## config.mk

```make
export PLATFORM = asap7
export DESIGN_NAME = match_round_controller
export DESIGN_NICKNAME = d
export VERILOG_FILES = /design/src/rtl/game_pkg.sv /design/src/rtl/player_vitals.sv /design/src/rtl/match_round_controller.sv
export SDC_FILE = /design/constraint.sdc
export NUM_CORES = 1
export LEC_CHECK = 0
export BUFFER_PORTS_ARGS = -buffer_cell BUFx2_ASAP7_75t_R
export CAP_MARGIN = 5
export CORE_UTILIZATION = 51
export CORNER = BC
export CTS_BUF_LIST = BUFx2_ASAP7_75t_R BUFx4_ASAP7_75t_R BUFx8_ASAP7_75t_R
export DETAILED_ROUTE_END_ITERATION = 16
export HOLD_SLACK_MARGIN = 10.0
export PLACE_DENSITY = 0.83
export SLEW_MARGIN = 5
export SYNTH_ARGS = -nofsm -noshare
export SYNTH_HDL_FRONTEND = slang
export SYNTH_HIERARCHICAL = 1
export SYNTH_MINIMUM_KEEP_SIZE = 0
export SYNTH_SLANG_ARGS = --single-unit
export TNS_END_PERCENT = 20
```

## constraint.sdc

```tcl
# times in ps, capacitances in fF
create_clock -name logic_clk -period 210 [get_ports logic_clk]
set_input_delay 0 -clock logic_clk [delete_from_list [all_inputs] [get_ports logic_clk]]
set_output_delay 0 -clock logic_clk [all_outputs]
set_load 0.5 [all_outputs]
```

## src/rtl/game_pkg.sv

```systemverilog
// Shared definitions for the match/round sequencer and the gameplay controllers:
// phase, stunmode and winner encodings plus small helpers.
package game_pkg;

    typedef enum logic [2:0] {
        PH_IDLE       = 3'd0,
        PH_COUNTDOWN  = 3'd1,
        PH_FIGHT      = 3'd2,
        PH_ROUND_END  = 3'd3,
        PH_MATCH_OVER = 3'd4
    } phase_e;

    localparam logic [1:0] STUN_NONE  = 2'b00;
    localparam logic [1:0] STUN_HIT   = 2'b01;
    localparam logic [1:0] STUN_BLOCK = 2'b10;

    localparam logic [1:0] WIN_NONE = 2'b00;
    localparam logic [1:0] WIN_P1   = 2'b01;
    localparam logic [1:0] WIN_P2   = 2'b10;
    localparam logic [1:0] WIN_DRAW = 2'b11;

    typedef enum logic [2:0] {
        GC_IDLE    = 3'd0,
        GC_MOVE    = 3'd1,
        GC_ATTACK  = 3'd2,
        GC_BLOCK   = 3'd3,
        GC_STUNNED = 3'd4
    } gc_state_e;

    localparam int TICK_W = 8;

    function automatic logic [2:0] sat_dec3(input logic [2:0] v);
        return (v == 3'd0) ? v : v - 3'd1;
    endfunction

    // Strictly larger count wins; a tie is a draw.
    function automatic logic [1:0] leader(input logic [2:0] a, input logic [2:0] b);
        if (a > b) return WIN_P1;
        if (b > a) return WIN_P2;
        return WIN_DRAW;
    endfunction

endpackage

```

## src/rtl/player_vitals.sv

```systemverilog
// Per-player health/shield bookkeeping: stunmode edge detection, saturating
// damage while enabled, and reload to the starting values.
module player_vitals
    import game_pkg::*;
#(
    parameter logic [2:0] INIT_HEALTH = 3'd3,
    parameter logic [2:0] INIT_SHIELD = 3'd3
) (
    input  logic       clk_i,
    input  logic       rst_i,
    input  logic       load_i,
    input  logic       en_i,
    input  logic [1:0] stunmode_i,
    output logic [2:0] health_o,
    output logic [2:0] shield_o
);

    logic [1:0] prev_q;
    logic [2:0] health_q, health_d;
    logic [2:0] shield_q, shield_d;
    logic       hit_edge, block_edge;

    // Only a change out of "none" counts, so a held code deals damage once.
    assign hit_edge   = (prev_q == STUN_NONE) && (stunmode_i == STUN_HIT);
    assign block_edge = (prev_q == STUN_NONE) && (stunmode_i == STUN_BLOCK);

    always_comb begin
        health_d = health_q;
        shield_d = shield_q;
        if (load_i) begin
            health_d = INIT_HEALTH;
            shield_d = INIT_SHIELD;
        end else if (en_i) begin
            if (hit_edge)   health_d = sat_dec3(health_q);
            if (block_edge) shield_d = sat_dec3(shield_q);
        end
    end

    always_ff @(posedge clk_i or posedge rst_i) begin
        if (rst_i) begin
            prev_q   <= STUN_NONE;
            health_q <= INIT_HEALTH;
            shield_q <= INIT_SHIELD;
        end else begin
            prev_q   <= stunmode_i;
            health_q <= health_d;
            shield_q <= shield_d;
        end
    end

    assign health_o = health_q;
    assign shield_o = shield_q;

endmodule

```

## src/rtl/match_round_controller.sv

```systemverilog
// Match/round sequencer: phase FSM, countdown/hold/prescaler counters, round
// timer and win tally, with one player_vitals block per player.
module match_round_controller
    import game_pkg::*;
#(
    parameter int unsigned FRAME_RATE       = 60,
    parameter int unsigned COUNTDOWN_FRAMES = 180,
    parameter int unsigned ROUND_SECONDS    = 99,
    parameter int unsigned END_HOLD_FRAMES  = 120,
    parameter int unsigned INIT_HEALTH      = 3,
    parameter int unsigned INIT_SHIELD      = 3,
    parameter int unsigned WINS_TO_MATCH    = 2,
    parameter int unsigned MAX_ROUNDS       = 5
) (
    input  logic       logic_clk,
    input  logic       reset,
    input  logic       start_btn,
    input  logic [1:0] p1_stunmode,
    input  logic [1:0] p2_stunmode,
    output logic [2:0] health1,
    output logic [2:0] health2,
    output logic [2:0] shield1,
    output logic [2:0] shield2,
    output logic [2:0] phase,
    output logic       players_enable,
    output logic       player_reset,
    output logic [6:0] round_time,
    output logic [2:0] round_num,
    output logic [1:0] wins1,
    output logic [1:0] wins2,
    output logic [1:0] winner
);

    localparam logic [TICK_W-1:0] CD_LAST = TICK_W'(COUNTDOWN_FRAMES - 1);
    localparam logic [TICK_W-1:0] EH_LAST = TICK_W'(END_HOLD_FRAMES - 1);
    localparam logic [TICK_W-1:0] FR_LAST = TICK_W'(FRAME_RATE - 1);
    localparam logic [6:0]        RT_INIT = 7'(ROUND_SECONDS);
    localparam logic [1:0]        WINS_T  = 2'(WINS_TO_MATCH);
    localparam logic [2:0]        RN_MAX  = 3'(MAX_ROUNDS);

    phase_e            phase_q;
    logic [TICK_W-1:0] tick_q;
    logic [TICK_W-1:0] presc_q;
    logic [6:0]        rtime_q;
    logic [2:0]        rnum_q;
    logic [1:0]        wins1_q, wins2_q, winner_q;
    logic              pen_q, prst_q, start_prev_q;

    logic start_edge, new_match, round_over, hold_done, match_done, next_round;
    logic reload, vitals_en;

    assign start_edge = start_btn && !start_prev_q;
    assign new_match  = start_edge && ((phase_q == PH_IDLE) || (phase_q == PH_MATCH_OVER));
    assign round_over = (phase_q == PH_FIGHT) &&
                        ((health1 == 3'd0) || (health2 == 3'd0) || (rtime_q == 7'd0));
    assign hold_done  = (phase_q == PH_ROUND_END) && (tick_q == EH_LAST);
    assign match_done = (wins1_q == WINS_T) || (wins2_q == WINS_T) || (rnum_q == RN_MAX);
    assign next_round = hold_done && !match_done;
    assign reload     = new_match || next_round;
    // Damage freezes on the tick the round is decided.
    assign vitals_en  = (phase_q == PH_FIGHT) && !round_over;

    player_vitals #(
        .INIT_HEALTH(3'(INIT_HEALTH)),
        .INIT_SHIELD(3'(INIT_SHIELD))
    ) u_p1 (
        .clk_i      (logic_clk),
        .rst_i      (reset),
        .load_i     (reload),
        .en_i       (vitals_en),
        .stunmode_i (p1_stunmode),
        .health_o   (health1),
        .shield_o   (shield1)
    );

    player_vitals #(
        .INIT_HEALTH(3'(INIT_HEALTH)),
        .INIT_SHIELD(3'(INIT_SHIELD))
    ) u_p2 (
        .clk_i      (logic_clk),
        .rst_i      (reset),
        .load_i     (reload),
        .en_i       (vitals_en),
        .stunmode_i (p2_stunmode),
        .health_o   (health2),
        .shield_o   (shield2)
    );

    always_ff @(posedge logic_clk or posedge reset) begin
        if (reset) begin
            phase_q      <= PH_IDLE;
            tick_q       <= '0;
            presc_q      <= '0;
            rtime_q      <= RT_INIT;
            rnum_q       <= 3'd0;
            wins1_q      <= 2'd0;
            wins2_q      <= 2'd0;
            winner_q     <= WIN_NONE;
            pen_q        <= 1'b0;
            prst_q       <= 1'b0;
            start_prev_q <= 1'b0;
        end else begin
            start_prev_q <= start_btn;
            prst_q       <= reload;
            case (phase_q)
                PH_IDLE, PH_MATCH_OVER: begin
                    if (new_match) begin
                        phase_q  <= PH_COUNTDOWN;
                        tick_q   <= '0;
                        wins1_q  <= 2'd0;
                        wins2_q  <= 2'd0;
                        winner_q <= WIN_NONE;
                        rnum_q   <= 3'd1;
                    end
                end
                PH_COUNTDOWN: begin
                    if (tick_q == CD_LAST) begin
                        phase_q <= PH_FIGHT;
                        tick_q  <= '0;
                        presc_q <= '0;
                        rtime_q <= RT_INIT;
                        pen_q   <= 1'b1;
                    end else begin
                        tick_q <= tick_q + 1'b1;
                    end
                end
                PH_FIGHT: begin
                    if (round_over) begin
                        phase_q  <= PH_ROUND_END;
                        tick_q   <= '0;
                        pen_q    <= 1'b0;
                        winner_q <= leader(health1, health2);
                        if (health1 > health2) wins1_q <= wins1_q + 2'd1;
                        if (health2 > health1) wins2_q <= wins2_q + 2'd1;
                    end else if (presc_q == FR_LAST) begin
                        presc_q <= '0;
                        rtime_q <= (rtime_q == 7'd0) ? rtime_q : rtime_q - 7'd1;
                    end else begin
                        presc_q <= presc_q + 1'b1;
                    end
                end
                PH_ROUND_END: begin
                    if (hold_done) begin
                        tick_q <= '0;
                        if (match_done) begin
                            phase_q  <= PH_MATCH_OVER;
                            winner_q <= leader({1'b0, wins1_q}, {1'b0, wins2_q});
                        end else begin
                            phase_q <= PH_COUNTDOWN;
                            rnum_q  <= rnum_q + 3'd1;
                        end
                    end else begin
                        tick_q <= tick_q + 1'b1;
                    end
                end
                default: phase_q <= PH_IDLE;
            endcase
        end
    end

    assign phase          = phase_q;
    assign players_enable = pen_q;
    assign player_reset   = prst_q;
    assign round_time     = rtime_q;
    assign round_num      = rnum_q;
    assign wins1          = wins1_q;
    assign wins2          = wins2_q;
    assign winner         = winner_q;

endmodule
```

==> metrics.md, run 1 <==
| Metric | Value |
|---|---|
| Violations in the final reports | `negative setup slack` |
| Cells after Synth | `340` |
| Clock root buffer master | `BUFx2_ASAP7_75t_R` |
| Die footprint | `135 sq um` |
| Count of standard-cell rows | `35` |
| Remaining max-slew budget at the tightest pin | `81.3%` |
| Total via count in the routed design | `4058` |
| Share of cells above drive strength 1 | `42.4%` |
| Leakage | `0.0379 uW` |
| Most prevalent standard cell on the critical path | `AO21x1_ASAP7_75t_R` |
| Largest fanout on the critical path | `3` |
| Number of library cell types mapped by synthesis | `47` |
| Clock network fraction of total power | `7.9%` |
| Antenna Nets Post-Route | `0` |
| Largest net degree at the start of global routing | `21` |
| Hold/Removal Path Class | `in -> async` |
| Part of the power in registers | `24.8%` |
| Category of the worst setup path launch point | `register` |
| Count of clock tree sinks | `54` |
| Area of the mapped netlist | `47.4 sq um` |
| Critical-path cell list | `INVx1, OR3x1, AND5x2, BUFx3, AO21x1, NOR2x1, AND4x1, AO21x1` |
| Comb pwr share | `67.2%` |
| Synthesized area divided by synthesized cell count | `0.139 sq um` |
| H-tree depth | `2` |
| Post-layout utilization of the core | `70.7%` |
| Final WS setup | `-1.85 ps` |
| All-layer global routing usage | `9.37%` |
| Final weighted congestion in routability-driven placement | `0.581` |
| IO Port Bufs | `39` |
| Proportion of total power due to net switching | `42.8%` |
| Remaining global-route overflow | `0` |
| Max-slew violation count | `0` |
| Area overhead of the layout relative to synthesis | `35.5%` |
| Result of the run | `finished, violations left` |
| Upper clock frequency limit | `4720 MHz` |
| Tmin final | `212 ps` |
| Data required, critical path | `239 ps` |
| Flip-flop cell with the highest count after synthesis | `DFFASRHQNx1_ASAP7_75t_R` |
| First-pass iteration count of the detailed router | `4` |
| Highest-delay cell along the critical path | `DFFASRHQNx1_ASAP7_75t_R` |
| CTS clock-pin slew for the worst setup and hold paths | `36 ps` |
| Max-cap violations | `0` |
| Die outline height | `11.6 um` |
| Final nets | `552` |
| Most used standard cells in the synthesized netlist | `DFFASRHQNx1_ASAP7_75t_R (54), INVx1_ASAP7_75t_R (54), AO21x1_ASAP7_75t_R (37)` |
| Final setup violation count | `8` |
| Largest stage delay, worst path | `48 ps` |
| Initial Utilization | `52.2%` |
| RSZ-0062 raised after global routing | `yes` |
| Later-pin clock latency in the skew report | `45 ps` |
| Capturing element type of the critical path | `register` |
| Half-perimeter wire length of the detailed placement result | `761 um` |
| Areal power density over the cells | `30800 mW/mm^2` |
| Data arrival, critical path | `241 ps` |
| Internal Power | `1130 uW` |
| Critical path start-end classification | `reg -> reg` |
| Antenna diode count | `0` |
| Number of warnings issued by yosys | `34` |
| First-iteration detailed-routing DRC count | `90` |
| Fill cell instance count of the final layout | `435` |
| Worst-case vdd ir drop | `9.05 mV` |
| Hold Violations, Final | `0` |
| Number of top-level pins | `40` |
| Area share of the largest cell type after synthesis | `43.2%` |
| CTS tree | `done` |
| Final routed wire length divided by cell count | `1.68 um` |
| Synth area leader | `DFFASRHQNx1_ASAP7_75t_R` |
| DRC violation count after routing | `0` |
| Via count of the first global-routing pass | `3747` |
| Global-route wire length before repair | `1690 um` |
| Layout Skew | `7.02 ps` |
| Largest cells by area after synthesis | `DFFASRHQNx1_ASAP7_75t_R (43%), AO21x1_ASAP7_75t_R (6.8%), INVx1_ASAP7_75t_R (5.0%)` |
| Cts bufs inserted | `5` |
| Count of state elements after synthesis | `54` |
| Std-Cell Core Area | `90.8 sq um` |
| P_sw | `846 uW` |
| Max Root-Sink Buffers | `2` |
| Part of the cycle the worst path needs | `101%` |
| Detailed-route vias per instance | `6.60` |
| Slew at the pin closest to its max-slew limit | `59.9 ps` |
| Placed cell count | `559` |
| Async S/R FF share, synth | `100%` |
| Register area share after synthesis | `43.2%` |
| Final wirelength | `1040 um` |
| Final std cells w/o fill | `615` |
| Die width | `11.6 um` |
==> critical path: cells and delay by family, from the launching register on <==
kind                   cells  cell delay, ps
AOI/OAI and AO/OA          2              35
buffers and inverters      2              25
DFF                        1              48
and+or+nand+nor            4              89
==> stage by stage <==
step	hold WS (ps)	cell area (sq um)	total power, uW	worst slack [ps]	TNS [ps]
2_1_floorplan	-9.97	49.6	1380	-19.5	-261
3_3_place_gp	1.81	59.6	1710	1.27	0
3_5_place_dp	2.02	59.6	1720	-2.09	-4.10
4_1_cts	13.4	63.0	1920	-3.95	-9.25
5_1_grt	14.3	64.2	2040	-6.33	-60.5
6_report	13.2	64.2	1980	-1.85	-6.03
==> metal layers <==
layer  vias to the layer above  wire [um]  global-route usage [%]
M2                        2213        334                    19.7
M6                           0          0                       0
M5                           0         24                    1.68
M1                        1549          -                       -
M4                          31         93                    2.07
M3                         265        583                    21.7
M7                           -          0                       0
==> final cells by class <==
type	count	area (sq um)	area share [%]
well taps	70	2.04	3.18
clock inverters	2	0.117	0.182
inverters	63	3.11	4.84
repair buffers	152	12.6	19.7
clock buffers	5	0.365	0.568
tie cells	54	2.36	3.68
flip-flops and latches	54	20.5	31.9
multi-input cells	213	23.0	35.8
repair inverters	2	0.131	0.204
==> placed cells by master, fill, tap and decap left out, types with 4 or more instances in the layout <==
master,n
AO21x1_ASAP7_75t_R,37
OA21x2_ASAP7_75t_R,14
AOI21x1_ASAP7_75t_R,5
AO221x1_ASAP7_75t_R,7
INVx1_ASAP7_75t_R,54
OR4x1_ASAP7_75t_R,4
BUFx2_ASAP7_75t_R,74
OR5x1_ASAP7_75t_R,4
DFFASRHQNx1_ASAP7_75t_R,54
NAND2x1_ASAP7_75t_R,16
AND4x2_ASAP7_75t_R,4
OA211x2_ASAP7_75t_R,8
NAND2x2_ASAP7_75t_R,4
AND5x1_ASAP7_75t_R,7
AND3x1_ASAP7_75t_R,13
OAI21x1_ASAP7_75t_R,13
INVx2_ASAP7_75t_R,7
AND4x1_ASAP7_75t_R,12
OR3x1_ASAP7_75t_R,14
NOR2x1_ASAP7_75t_R,12
TIEHIx1_ASAP7_75t_R,54
BUFx6f_ASAP7_75t_R,6
OR2x2_ASAP7_75t_R,5
BUFx3_ASAP7_75t_R,77
AND2x2_ASAP7_75t_R,6
==> power groups by stage <==
stage	Sequential (uW)	Clock [uW]	Combinational, uW
2_1_floorplan	529	0	851
3_3_place_gp	499	0	1210
3_5_place_dp	501	0	1220
4_1_cts	491	158	1270
5_1_grt	497	166	1380
6_report	491	157	1330
==> path summary, 6_finish.rpt <==
kind | cells past startpoint | slack (ps) | to | from
hold / removal | 6 | 13 | u_p2/prev_q[1]$_DFF_PP0_ | reset
setup / recovery | 8 | -2 | wins1[1]$_DFFE_PP0P_ | u_p1/health_o[2]$_DFFE_PP0P_
hold reg to reg | 1 | 42 | players_enable$_DFFE_PP0P_ | players_enable$_DFFE_PP0P_
setup reg to reg | 8 | -2 | wins1[1]$_DFFE_PP0P_ | u_p1/health_o[2]$_DFFE_PP0P_
max in group asynchronous | 7 | 151 | round_time[0]$_DFFE_PP1P_ | reset
min in group logic_clk | 6 | 15 | u_p1/prev_q[0]$_DFF_PP0_ | p1_stunmode[0]
==> registers in the layout, summed over array words and instances (netlist names) <==
signal	cells
tick_q	8
u_p2/shield_o	3
winner	2
u_p1/health_o	3
wins2	2
u_p1/prev_q	2
start_prev_q	1
u_p2/health_o	3
u_p2/prev_q	2
player_reset	1
round_num	3
players_enable	1
presc_q	8
wins1	2
round_time	7
u_p1/shield_o	3
phase	3
==> kinds of logic after synthesis <==
logic type | Yosys count | synth area share, %
simple gates | 111 | 23.9
compound gates | 97 | 22.7
buf+inv | 71 | 8.68
flops | 54 | 43.2
other cells | 3 | 0.277
xor+xnor | 2 | 0.677
fa+ha+maj | 2 | 0.554
==> repair_timing <==
| item | CTS | global route |
|---|---|---|
| pin swaps | 8 | 16 |
| endpoints found under the hold margin | 71 | 0 |
| hold buffers | 30 | 0 |
| resized for setup | 2 | 3 |
| endpoints found under the setup margin | 15 | 27 |
| setup buffers | 6 | 10 |
| cloned | 2 | 1 |
No activity file was read; power rests on OpenSTA's default activity.
==> run 2, diff against run 1 <==
--- a/config.mk
+++ b/config.mk
@@ -12,7 +12,7 @@
 export CTS_BUF_LIST = BUFx2_ASAP7_75t_R BUFx4_ASAP7_75t_R BUFx8_ASAP7_75t_R
 export DETAILED_ROUTE_END_ITERATION = 16
 export HOLD_SLACK_MARGIN = 10.0
-export PLACE_DENSITY = 0.83
+export PLACE_DENSITY = 0.8
 export SLEW_MARGIN = 5
 export SYNTH_ARGS = -nofsm -noshare
 export SYNTH_HDL_FRONTEND = slang
==> constraint.sdc (replaced) <==
# times in ps, capacitances in fF
create_clock -name logic_clk -period 235 [get_ports logic_clk]
set_input_delay 0 -clock logic_clk [delete_from_list [all_inputs] [get_ports logic_clk]]
set_output_delay 0 -clock logic_clk [all_outputs]
set_load 0.5 [all_outputs]
==> metrics.md, run 2 (synthesized netlist as in run 1, its figures left out) <==
| Metric | Value |
|---|---|
| Data required, critical path | `267 ps (+28 ps)` |
| CTS clock-pin slew for the worst setup and hold paths | `32 ps (-3 ps)` |
| Hold Violations, Final | `0 (unchanged)` |
| Final WS setup | `5.89 ps (+7.74 ps)` |
| Max-cap violations | `0 (unchanged)` |
| Final wirelength | `915 um (-12%)` |
| Detailed-route vias per instance | `6.66 (+1.0%)` |
| Largest net degree at the start of global routing | `22 (+4.8%)` |
| Max Root-Sink Buffers | `2 (unchanged)` |
| Tmin final | `229 ps (+17.3 ps)` |
| CTS tree | `done` |
| Design Area, Final | `58.5 sq um (-8.9%)` |
| Placed cell count | `516 (-7.7%)` |
| RSZ-0062 raised after global routing | `no` |
| Leakage | `0.0312 uW (-18%)` |
| Part of the cycle the worst path needs | `97.5% (-3.4 points)` |
| Max-slew violation count | `0 (unchanged)` |
| Capturing element type of the critical path | `register` |
| Via count of the first global-routing pass | `3518 (-6.1%)` |
| Total via count in the routed design | `3699 (-8.8%)` |
| Worst-case vdd ir drop | `7.35 mV (-19%)` |
| Post-placement worst setup slack | `10.0 ps (+12.1 ps)` |
| IO Port Bufs | `39 (unchanged)` |
| Final routed wire length divided by cell count | `1.65 um (-2.0%)` |
| Proportion of total power due to net switching | `44.4% (+1.6 points)` |
| Commonest non-fill, non-tap cells in the layout | `BUFx2_ASAP7_75t_R (76), DFFASRHQNx1_ASAP7_75t_R (54), TIEHIx1_ASAP7_75t_R (54)` |
| Areal power density over the cells | `26400 mW/mm^2 (-14%)` |
| Final setup violation count | `0 (-8)` |
| Cts bufs inserted | `5 (unchanged)` |
| P_sw | `687 uW (-19%)` |
| Final nets | `492 (-11%)` |
| H-tree depth | `2 (unchanged)` |
| Result of the run | `complete, no violations` |
| Largest stage delay, worst path | `53 ps (+5 ps)` |
| Critical path start-end classification | `reg -> reg` |
| Comb pwr share | `61.0% (-6.2 points)` |
| Die width | `11.6 um (unchanged)` |
| Category of the worst setup path launch point | `register` |
| Later-pin clock latency in the skew report | `42 ps (-2 ps)` |
| Clock root buffer master | `BUFx2_ASAP7_75t_R` |
| Count of standard-cell rows | `35 (unchanged)` |
| Part of the power in registers | `29.7% (+4.9 points)` |
| Upper clock frequency limit | `4360 MHz (-7.5%)` |
| Largest fanout on the critical path | `14 (+11)` |
| Highest-delay cell along the critical path | `DFFASRHQNx1_ASAP7_75t_R` |
| Final std cells w/o fill | `555 (-9.8%)` |
| Antenna Nets Post-Route | `0 (unchanged)` |
| Fill cell instance count of the final layout | `478 (+9.9%)` |
| Placed Instance Area | `55.6 sq um (-6.8%)` |
| Area overhead of the layout relative to synthesis | `23.5%` |
| DRC violation count after routing | `0 (unchanged)` |
| Half-perimeter wire length of the detailed placement result | `682 um (-10%)` |
| First-pass iteration count of the detailed router | `4 (unchanged)` |
| Clock network fraction of total power | `9.3% (+1.4 points)` |
| Die footprint | `135 sq um (unchanged)` |
| Share of cells above drive strength 1 | `35.1% (-7.3 points)` |
| Slew at the pin closest to its max-slew limit | `146 ps (+86.0 ps)` |
| Internal Power | `860 uW (-24%)` |
| First-iteration detailed-routing DRC count | `106 (+18%)` |
| Initial Utilization | `52.2% (unchanged)` |
| Global-route wire length before repair | `1530 um (-9.1%)` |
| Std-Cell Core Area | `90.8 sq um (unchanged)` |
| Data arrival, critical path | `261 ps (+20 ps)` |
| Die outline height | `11.6 um (unchanged)` |
| Final weighted congestion in routability-driven placement | `0.564 (-2.9%)` |
| Setup TNS after final layout | `0 ps (+6.03 ps)` |
| Critical-path cell list | `INVx2, OR3x1, AND5x2, NAND2x2, INVx6, AND3x1, AND4x1, AO32x2` |
| Hold/Removal Path Class | `in -> reg` |
| Number of top-level pins | `40 (unchanged)` |
| Antenna diode count | `0 (unchanged)` |
| Most common cell after layout, fill and taps aside | `BUFx2_ASAP7_75t_R` |
| Count of clock tree sinks | `54 (unchanged)` |
| All-layer global routing usage | `8.36% (-1.0 points)` |
| Layout Skew | `4.76 ps (-2.27 ps)` |
| Remaining max-slew budget at the tightest pin | `54.4% (-27 points)` |
| Remaining global-route overflow | `0 (unchanged)` |
-- run 2: changes by cell type in the layout (fill, tap and decap cells not counted), sizes merged --
cell   previous run  this run
BUF             157       102
INV              67        63
OAI21            13        12
-- run 2: final timing paths --
check,startpoint,end,slack (ps),depth (start not counted)
max,u_p1/health_o[0]$_DFFE_PP1P_,u_p1/health_o[1]$_DFFE_PP1P_,6,8
min,start_btn,start_prev_q$_DFF_PP0_,15,6
max reg2reg,u_p1/health_o[0]$_DFFE_PP1P_,u_p1/health_o[1]$_DFFE_PP1P_,6,8
min reg2reg,players_enable$_DFFE_PP0P_,players_enable$_DFFE_PP0P_,41,1
max in group asynchronous,reset,winner[1]$_DFFE_PP0P_,116,7
min in group asynchronous,reset,u_p2/prev_q[1]$_DFF_PP0_,15,6
-- run 2: final cells by class --
type                       instances  area, sq um  area share [%]
multi-input combinational        212         22.7            38.7
sequential                        54         20.5            35.0
timing repair buffer              95         7.36            12.6
inverter                          63         3.09            5.28
tie                               54         2.36            4.04
tap                               70         2.04            3.49
clock buffer                       7        0.510           0.872
-- run 2: worst max-delay path: cells and delay by family, from the launching register on --
| kind | cells | cell delay, ps |
|---|---|---|
| AOI/OAI and AO/OA | 1 | 21 |
| buffers and inverters | 2 | 27 |
| and+or+nand+nor | 5 | 112 |
| DFF | 1 | 53 |
-- run 2: stage by stage --
stage / utilization, % / hold WS [ps] / power [uW]
6_report: 64.4 / 15.0 / 1550
5_1_grt: 64.4 / 13.5 / 1600
4_1_cts: 64.2 / 13.3 / 1540
3_5_place_dp: 61.2 / 1.89 / 1390
3_3_place_gp: 61.2 / 1.87 / 1380
2_1_floorplan: - / -9.97 / 1230
-- run 2: what timing repair did --
| action | in CTS | in global routing |
|---|---|---|
| setup buffers | 0 | 2 |
| resized for setup | 0 | 0 |
| endpoints found under the hold margin | 49 | 0 |
| endpoints found under the setup margin | 0 | 4 |
| hold buffers | 30 | 0 |
-- run 2: power groups by stage --
stage / combinational, uW / sequential, uW / clock, uW
floorplan: 759 / 473 / 0
global placement: 904 / 475 / 0
detailed placement: 913 / 477 / 0
CTS: 926 / 468 / 145
global route: 985 / 465 / 155
finish: 945 / 459 / 144
-- run 2: routing by layer --
metal	track usage (%)	wire, um
M4	2.81	91
M7	0	0
M2	17.5	313
M5	1.35	16
M6	0	0
M3	18.8	493
